File: src/rtl/fifo_rd_stream_if.sv
// Valid/ready stream bundle leaving the FIFO read drain.
// master drives valid/data/last, slave drives ready.
interface fifo_rd_stream_if #(
  parameter int Width = 8
);
  logic             o_valid;
  logic [Width-1:0] o_data;
  logic             o_last;
  logic             i_ready;

  modport master (
    output o_valid,
    output o_data,
    output o_last,
    input  i_ready
  );

  modport slave (
    input  o_valid,
    input  o_data,
    input  o_last,
    output i_ready
  );
endinterface

File: src/rtl/fifo_rd_stream.sv
// Read-side drain: pops a show-ahead FIFO into a 2-entry skid
// buffer and emits a framed valid/ready stream.
module fifo_rd_stream #(
  parameter int Width       = 8,
  parameter int FrameLen    = 4,
  parameter int StartupHold = 2
) (
  input  logic             i_clk,
  input  logic             i_rst,
  input  logic             i_fifo_empty,
  input  logic [Width-1:0] i_fifo_data,
  output logic             o_fifo_rd_en,
  input  logic             i_flush,
  output logic [1:0]       o_count,
  fifo_rd_stream_if.master strm
);

  localparam int BW = (FrameLen > 1) ? $clog2(FrameLen) : 1;
  localparam int HW = $clog2(StartupHold + 1);
  localparam logic [BW-1:0] BEAT_LAST = BW'(FrameLen - 1);
  localparam logic [HW-1:0] HOLD_INIT = HW'(StartupHold);

  logic [HW-1:0]    hold_cnt;
  logic             hold_done;
  logic             pace;
  logic [BW-1:0]    beat;
  logic [1:0]       count;
  logic [Width-1:0] ent0;
  logic [Width-1:0] ent1;
  logic             push;
  logic             pop;

  // The empty flag lags a pop, so pace forbids back-to-back pops.
  assign hold_done = (hold_cnt == '0);
  assign push = hold_done & ~i_fifo_empty & ~pace
              & (count != 2'd2) & ~i_flush & ~i_rst;
  assign pop  = (count != 2'd0) & strm.i_ready & ~i_flush;

  assign o_fifo_rd_en = push;
  assign o_count      = count;
  assign strm.o_valid = (count != 2'd0);
  assign strm.o_data  = ent0;
  assign strm.o_last  = (count != 2'd0) & (beat == BEAT_LAST);

  // Startup hold: ignore the FIFO empty flag for a few cycles.
  always_ff @(posedge i_clk) begin
    if (i_rst) begin
      hold_cnt <= HOLD_INIT;
    end else if (!hold_done) begin
      hold_cnt <= hold_cnt - HW'(1);
    end
  end

  // Pace flag remembers a pop in the previous cycle.
  always_ff @(posedge i_clk) begin
    if (i_rst || i_flush) begin
      pace <= 1'b0;
    end else begin
      pace <= push;
    end
  end

  // Beat counter advances on each accepted transfer.
  always_ff @(posedge i_clk) begin
    if (i_rst || i_flush) begin
      beat <= '0;
    end else if (pop) begin
      beat <= (beat == BEAT_LAST) ? '0 : beat + BW'(1);
    end
  end

  // Skid buffer: ent0 is the head, ent1 the second slot.
  always_ff @(posedge i_clk) begin
    if (i_rst) begin
      count <= 2'd0;
      ent0  <= '0;
      ent1  <= '0;
    end else if (i_flush) begin
      count <= 2'd0;
    end else begin
      unique case ({push, pop})
        2'b10: begin
          if (count == 2'd0) begin
            ent0 <= i_fifo_data;
          end else begin
            ent1 <= i_fifo_data;
          end
          count <= count + 2'd1;
        end
        2'b01: begin
          ent0  <= ent1;
          count <= count - 2'd1;
        end
        2'b11: begin
          ent0 <= i_fifo_data;
        end
        default: begin
        end
      endcase
    end
  end

endmodule
File: src/flat_wrapper.sv
// flat-port wrapper written by rule: the top's interface ports become plain ports
module fifo_rd_stream_flat 
#(
  parameter int Width       = 8,
  parameter int FrameLen    = 4,
  parameter int StartupHold = 2
)
  (i_clk, i_rst, i_fifo_empty, i_fifo_data, o_fifo_rd_en, i_flush, o_count, strm_o_valid, strm_o_data, strm_o_last, strm_i_ready);
  fifo_rd_stream_if #(.Width(Width)) strm_i ();
  input  logic i_clk;
  input  logic i_rst;
  input  logic i_fifo_empty;
  input  logic [Width-1:0] i_fifo_data;
  output logic o_fifo_rd_en;
  input  logic i_flush;
  output logic [1:0] o_count;
  output wire logic [$bits(strm_i.o_valid)-1:0] strm_o_valid;
  output wire logic [$bits(strm_i.o_data)-1:0] strm_o_data;
  output wire logic [$bits(strm_i.o_last)-1:0] strm_o_last;
  input wire logic [$bits(strm_i.i_ready)-1:0] strm_i_ready;
  assign strm_o_valid = strm_i.o_valid;
  assign strm_o_data = strm_i.o_data;
  assign strm_o_last = strm_i.o_last;
  assign strm_i.i_ready = strm_i_ready;
  fifo_rd_stream #(.Width(Width), .FrameLen(FrameLen), .StartupHold(StartupHold)) u_core (.i_clk(i_clk), .i_rst(i_rst), .i_fifo_empty(i_fifo_empty), .i_fifo_data(i_fifo_data), .o_fifo_rd_en(o_fifo_rd_en), .i_flush(i_flush), .o_count(o_count), .strm(strm_i));
endmodule
File: config.mk
export PLATFORM = ihp-sg13g2
export DESIGN_NAME = fifo_rd_stream_flat
export DESIGN_NICKNAME = d
export VERILOG_FILES = /design/src/rtl/fifo_rd_stream_if.sv /design/src/rtl/fifo_rd_stream.sv /design/src/flat_wrapper.sv
export SDC_FILE = /design/constraint.sdc
export NUM_CORES = 1
export LEC_CHECK = 0
export BUFFER_PORTS_ARGS = -buffer_cell sg13g2_buf_2
export CAP_MARGIN = 20
export CORE_MARGIN = 22
export CORE_UTILIZATION = 30
export DETAILED_ROUTE_END_ITERATION = 16
export PLACE_DENSITY_LB_ADDON = 0.25
export SLEW_MARGIN = 20
export SYNTH_ARGS = -nofsm -noshare
export SYNTH_HDL_FRONTEND = slang
export SYNTH_SLANG_ARGS = --single-unit
File: constraint.sdc
create_clock -name i_clk -period 1.75 [get_ports i_clk]
set_input_delay 0.2625 -clock i_clk [delete_from_list [all_inputs] [get_ports i_clk]]
set_output_delay 0.2625 -clock i_clk [all_outputs]
set_load 0.02 [all_outputs]
==> Word level (Yosys, flattened, before mapping) <==
Cells that the tools add are included.
{ "word_totals": {"word_cells": 42, "mem_bits_ro": 0, "inputBits": 13, "ram_bits": 0, "output_inout_bits": 13, "latch_bits": 0, "regBits": 23, "n_memories": 0} }
{ "op_classes": {"multipliers": 0, "shift": 0, "div_mod_pow": 0, "magnitude_cmp": 0, "n_reduce_logical": 9, "muxes": 4, "eq_ne": 6, "n_addsub": 4, "bitwise_logic": 13} }
{ "ops": {"columns": ["cell", "n"], "rows": [
  ["$pmux 8 s3", 1],
  ["$and 1x1->1", 8],
  ["$mux 8", 1],
  ["$eq 2x2->1 const B", 3],
  ["$reduce_and 3->1", 2],
  ["$not 1->1", 5],
  ["$add 2x1->2 const B", 2],
  ["$logic_not 2->1", 2],
  ["$pmux 2 s2", 1],
  ["$reduce_bool 2->1", 2],
  ["$sub 2x1->2 const B", 2],
  ["$reduce_bool 3->1", 1],
  ["$eq 2x1->1 const B", 1],
  ["$mux 2", 1],
  ["$ne 2x1->1 const B", 1],
  ["$ne 2x2->1 const B", 1],
  ["$reduce_or 2->1", 1],
  ["$logic_or 1x1->1", 1]
]} }

==> Longest topological paths before layout <==
Gate-level depths: netlist (run 1).
{ "depth": {"depth_word": 9, "ltp_mapped": 7, "ltp_nobuf": 4} }

==> Worst setup path before layout (run 1) <==
No wires, ideal clock.
{ "synth_path": {"path_kind": "flip-flop to flip-flop", "start": "register u_core.count[0], in the netlist u_core.o_count[0]", "end": "register u_core.ent0[7], in the netlist u_core.strm.o_data[7]", "path_stages_with_launch": 8, "slack_ps": 625, "required_ps": 1612, "arrival_time_ps": 987, "path_buffers": 3, "path_cell_list": "dfrbpq_1 or2_1 buf_1 a22oi_1 buf_2 buf_4 a21oi_1 a221oi_1"} }
{ "synth_lines": {"columns": ["item", "line", "source"], "rows": [
  ["start: declaration", "fifo_rd_stream.sv:27", "logic [1:0] count;"],
  ["start signal: assignment", "fifo_rd_stream.sv:88", "count <= count + 2'd1;"],
  ["start signal: assignment", "fifo_rd_stream.sv:92", "count <= count - 2'd1;"],
  ["$reduce_bool 2->1 *", null, null],
  ["net strm_o_valid", "flat_wrapper.sv:17", "output wire logic [$bits(strm_i.o_valid)-1:0] strm_o_valid;"],
  ["$and 1x1->1 * (2 in series)", "fifo_rd_stream.sv:37", "assign pop = (count != 2'd0) & strm.i_ready & ~i_flush;"],
  ["$eq 2x2->1 or $eq 2x1->1 (tied branches)", "fifo_rd_stream.sv:81", "unique case ({push, pop})"],
  ["$ne 2x1->1 (no line) or $reduce_bool 3->1 (tied branches)", null, null],
  ["$reduce_and 3->1 (no line)", null, null],
  ["end signal: assignment", "fifo_rd_stream.sv:84", "ent0 <= i_fifo_data;"],
  ["end signal: assignment", "fifo_rd_stream.sv:91", "ent0 <= ent1;"],
  ["end signal: assignment", "fifo_rd_stream.sv:95", "ent0 <= i_fifo_data;"],
  ["end: declaration", "fifo_rd_stream.sv:28", "logic [Width-1:0] ent0;"]
]} }
The timed path passes the listed nets; every way through them passes the cells marked *.
A chain may end at the register's enable or synchronous reset.

==> Worst setup path after layout (run 1) <==
{ "layout_path": {"start": "register u_core.count[0], in the netlist u_core.o_count[0]", "end": "register u_core.ent0[1], in the netlist u_core.strm.o_data[1]"} }
{ "layout_via": {"elab_chain_len": 7} }
{ "layout_lines": {"columns": ["item", "line", "source"], "rows": [
  ["$ne 2x2->1", "fifo_rd_stream.sv:36", "& (count != 2'd2) & ~i_flush & ~i_rst;"],
  ["$and 1x1->1 (3 in series)", "fifo_rd_stream.sv:36", null],
  ["$eq 2x2->1 or $eq 2x1->1 (tied branches)", "fifo_rd_stream.sv:81", null],
  ["$ne 2x1->1 (no line) or $reduce_bool 3->1 (tied branches)", null, null],
  ["$reduce_and 3->1 (no line)", null, null]
]} }
Several ways; a longest one is shown, not always the timed one.

==> reports/summary.txt, run 1 <==
Lkg Pwr -> 286 nW
RSZ-0062 raised after global routing -> false
TritonRoute pass-1 iters -> 4
quantity of gates resized following cts -> 0
Core Rows -> 22
CTS tree -> done
critical path endpoint category -> flip-flop
final max-slew violation count -> 0
Post-synth top cells -> dfrbpq_1 (23), nand2_1 (20), a21oi_1 (18)
Die Y -> 129 um
core footprint -> 7030 um2
Max Clk Rate -> 0.725 GHz
Distinct cells, synth -> 25
ranking of synthesized cells by area -> dfrbpq_1 (52%), a21oi_1 (7.6%), nand2_1 (6.8%)
antenna viol nets, final -> 0
Tap Cells -> 0
global-route wire length before repair -> 6240 um
DR vias -> 994
synth warn -> 1
die area -> 16500 um2
Post-DP HPWL -> 3100 um
Final setup violation count -> 0
Slew HR -> 0.845
DR iter-0 viols -> 54
synthesized cell area -> 2150 um2
Hold WC Path Type -> in2reg
post-layout min period -> 1.38 ns
DR vias/cell -> 5.52
status -> finished clean
vias in the first global route -> 1036
initial antenna violation count -> 0
Avg Cell Area, Syn -> 16.8 um2
PnR worst setup slack -> 0.370 ns
top-count cell post-synth -> dfrbpq_1
# hold bufs at CTS -> 0
critical path class -> reg2reg
worst skew pair latency -> 0.19 ns
Cells after Synth -> 128
Post-route DRC -> 0
NumNets Final -> 194
Post-CTS Setup Inserts -> 0
clk root buf -> buf_4
Finished Layout Cells -> 180
Hold Slack -> 0.244 ns
WP data arrival -> 1.43 ns
wire per inst -> 21.9 um
fin crit share -> 0.789
max incr delay on CP -> 0.34 ns
Slew @ Worst Pin -> 0.389 ns
num ports -> 26
CTS Buf Count -> 5
# clock sinks -> 23
Clock Skews -> 0.00334 ns
Die W -> 129 um
maxcap violations -> 0
gr usage total -> 0.0350
Seq/Total Area, Yosys -> 0.525
share of the synthesized area in the top cell type -> 0.525
largest net degree at the start of global routing -> 9
Yosys top cell by area -> dfrbpq_1
DP Cell Count -> 174
Power Density -> 400 nW/um2
DP Area -> 2470 um2
Final Hold Fails -> 0
GPL Wtd Cong -> 0.506
n_diodes -> 0
Critical Path, Cell by Cell -> buf_1 > nor2b_1 > a221oi_1 > buf_1 > a21oi_1 > a221oi_1
Clk pin slew, worst setup/hold paths -> 0.04 ns
H-tree levels -> 2
Seq cells post-synth -> 23
share of layout cells above drive strength 1 -> 0.194
CP max-delay cell -> a221oi_1
clock tree buffer depth -> 2
global route overflow -> 0
ys flop type -> dfrbpq_1
total wire length -> 3950 um
crit-path max FO -> 8
critical path startpoint category -> flip-flop
Total Negative Setup Slacks -> 0 ns
Initial Util -> 0.306
post-route cell area -> 2550 um2
Layout area overhead -> 18.8%
Place WS -> 0.329 ns
max-fanout violation count -> 0
Max VDD drop -> 2090 uV
port bufs -> 25
WP data required -> 1.80 ns
-- path summary, 6_finish.rpt --
| kind | cells after the start | slack [ns] | end | from |
|---|---|---|---|---|
| max reg2reg | 6 | 0.37 | u_core.strm.o_data[1] | u_core.o_count[0] |
| min reg2reg | 2 | 0.30 | u_core.ent1[5] | u_core.ent1[5] |
| min | 2 | 0.24 | u_core.ent1[5] | i_rst |
| max | 6 | 0.37 | u_core.strm.o_data[1] | u_core.o_count[0] |
-- final cells by class --
| type | instances | area, um2 |
|---|---|---|
| inverters | 12 | 65.3 |
| flip-flops and latches | 23 | 1130 |
| fillers | 470 | 4470 |
| multi-input cells | 83 | 829 |
| repair buffers | 33 | 287 |
| clock buffers | 5 | 72.6 |
| clock inverters | 1 | 5.44 |
| tie cells | 23 | 167 |
-- layout by cell type, fill, tap and decap left out, drive strengths merged --
master / synthesis / layout
buf: 9 / 38
dfrbpq: 23 / 23
and3: 2 / 2
nor4: 4 / 4
nor2: 5 / 5
xor2: 2 / 2
nor2b: 2 / 2
tiehi: 1 / 23
nand4: 1 / 1
a22oi: 1 / 1
or4: 1 / 1
nand2b: 9 / 9
nand2: 20 / 20
nor3: 3 / 3
a21o: 1 / 1
a21oi: 18 / 18
inv: 12 / 13
mux2: 1 / 1
or2: 2 / 2
a221oi: 9 / 9
nand3: 2 / 2
-- state kept, by name (all words and copies together) (netlist names) --
register            count
u_core.o_count          2
u_core.strm.o_data      8
u_core.pace             1
u_core.ent1             8
u_core.hold_cnt         2
u_core.beat             2
-- cells by family after synthesis --
family	count (synthesis)	share of synthesized area
XOR/XNOR	2	0.0135
AO/OA/AOI/OAI	29	0.148
multiplexers	1	0.00929
other	1	0.00338
buffers and inverters	21	0.0862
flip-flops	23	0.525
AND/OR/NAND/NOR	51	0.215
-- stage by stage --
step                 util  power, mW
floorplan               -      0.779
global placement    0.352      0.805
detailed placement  0.352      0.806
CTS                 0.363       1.03
global route        0.363       1.05
finish              0.363       1.02
-- metal layers --
| layer | part of all wire | up-vias | track usage | routed length, um |
|---|---|---|---|---|
| Metal5 | 0 | - | 0 | 0 |
| Metal4 | 0.015 | 0 | 0 | 61 |
| Metal3 | 0.49 | 19 | 0.0607 | 1930 |
| Metal2 | 0.50 | 438 | 0.0819 | 1950 |
| Metal1 | - | 537 | - | - |
-- worst max-delay path: cells and delay by family (launching register included) --
kind                   cells  cell delay [ns]
AOI/OAI and AO/OA          3             0.59
and+or+nand+nor            1             0.09
buffers and inverters      2             0.35
DFF                        1             0.21
-- where the power goes --
group / switching [mW] / total, mW / internal (mW)
Sequential: 0.00537 / 0.729 / 0.724
Clock: 0.116 / 0.224 / 0.107
Combinational: 0.0406 / 0.0678 / 0.0271
Total: 0.162 / 1.02 / 0.858
(Power assumes the default switching activity.)
==> run 2: changes to the inputs <==
clock period = 1.4 ns   (was 1.75 ns; I/O delays follow)
==> reports/summary.txt, run 2 (same netlist as run 1, synthesis figures left out) <==
status -> finished clean
WP data arrival -> 1.29 ns
# hold bufs at CTS -> 0
Critical Path, Cell by Cell -> inv_1 > a221oi_1 > buf_1 > buf_2 > a21oi_1 > a221oi_1
WP data required -> 1.45 ns
Layout area overhead -> 20.3%
Slew @ Worst Pin -> 0.249 ns
Hold Slack -> 0.195 ns
H-tree levels -> 2
crit-path max FO -> 8
Tap Cells -> 0
num ports -> 26
max-fanout violation count -> 0
Max VDD drop -> 1680 uV
# clock sinks -> 23
Power, Total -> 1.28 mW
Lkg Pwr -> 281 nW
port bufs -> 25
Final Hold Fails -> 0
Post-route DRC -> 0
critical path's most frequent cell -> a221oi_1
largest net degree at the start of global routing -> 9
initial antenna violation count -> 0
DR vias -> 992
Clock Skews -> 0.00426 ns
gr usage total -> 0.0361
Place WS -> 0.122 ns
most frequent cells in the layout -> buf_2 (27), dfrbpq_1 (23), tiehi (23), nand2_1 (20), a21oi_1 (18)
commonest non-fill, non-tap cell in the layout -> buf_2
Hold WC Path Type -> in2reg
DR vias/cell -> 5.39
TritonRoute pass-1 iters -> 4
CTS Buf Count -> 5
worst skew pair latency -> 0.19 ns
Initial Util -> 0.306
final max-slew violation count -> 0
Final setup violation count -> 0
Total Negative Setup Slacks -> 0 ns
antenna viol nets, final -> 0
RSZ-0062 raised after global routing -> false
Post-DP HPWL -> 3220 um
Finished Layout Cells -> 184
max incr delay on CP -> 0.24 ns
wire per inst -> 22.2 um
DR iter-0 viols -> 44
Slew HR -> 0.901
die area -> 16500 um2
CTS tree -> done
fin crit share -> 0.885
vias in the first global route -> 1071
Max Clk Rate -> 0.807 GHz
share of layout cells above drive strength 1 -> 0.196
clock tree buffer depth -> 2
clk root buf -> buf_4
critical path class -> reg2reg
Die Y -> 129 um
NumNets Final -> 198
n_diodes -> 0
PnR worst setup slack -> 0.161 ns
GPL Wtd Cong -> 0.499
critical path startpoint category -> flip-flop
Die W -> 129 um
post-layout min period -> 1.24 ns
Core Rows -> 22
core footprint -> 7030 um2
critical path endpoint category -> flip-flop
CP max-delay cell -> dfrbpq_1
total wire length -> 4080 um
Clk pin slew, worst setup/hold paths -> 0.04 ns
maxcap violations -> 0
DP Cell Count -> 178
global-route wire length before repair -> 6370 um
Power Density -> 494 nW/um2
global route overflow -> 0
run 2: path summary, 6_finish.rpt:
path | start | end | slack, ns | cells after the start
hold / removal | i_rst | u_core.ent1[5] | 0.19 | 2
setup reg to reg | u_core.o_count[0] | u_core.strm.o_data[7] | 0.16 | 6
hold reg to reg | u_core.ent1[4] | u_core.ent1[4] | 0.30 | 2
setup / recovery | u_core.o_count[0] | u_core.strm.o_data[7] | 0.16 | 6
run 2: layout make-up:
type                            count  area (um2)
Timing Repair Buffer               37         318
Clock buffer                        5        72.6
Clock inverter                      1        5.44
Tie cell                           23         167
Sequential cell                    23        1130
Inverter                           12        65.3
Fill cell                         476        4440
Multi-Input combinational cell     83         829
run 2: what timing repair did:
action,in CTS,in global routing
setup buffers,0,0
resized for setup,0,1
setup endpoints to repair,0,1
run 2: critical path, delay by kind of cell, from the launching register on:
family / cells / cell delay [ns]
AOI/OAI and AO/OA: 3 / 0.42
buffers and inverters: 3 / 0.44
DFF: 1 / 0.24
run 2: per-layer routing:
metal | global-route usage | up-vias | routed length, um
Metal5 | 0 | - | 0
Metal4 | 0 | 0 | 17
Metal3 | 0.0598 | 8 | 1960
Metal2 | 0.0883 | 441 | 2110
Metal1 | - | 543 | -
run 2: stage by stage:
stage                     cell area [um2]  utilization
after floorplan                      2310            -
after global placement               2500        0.356
after detailed placement             2500        0.356
after CTS                            2580        0.368
after global routing                 2580        0.368
final                                2580        0.368
run 2: power by group:
group	switching [mW]	internal, mW	total [mW]
clock	0.145	0.134	0.279
sequential	0.00705	0.905	0.912
combinational	0.0507	0.0348	0.0856
total	0.203	1.07	1.28
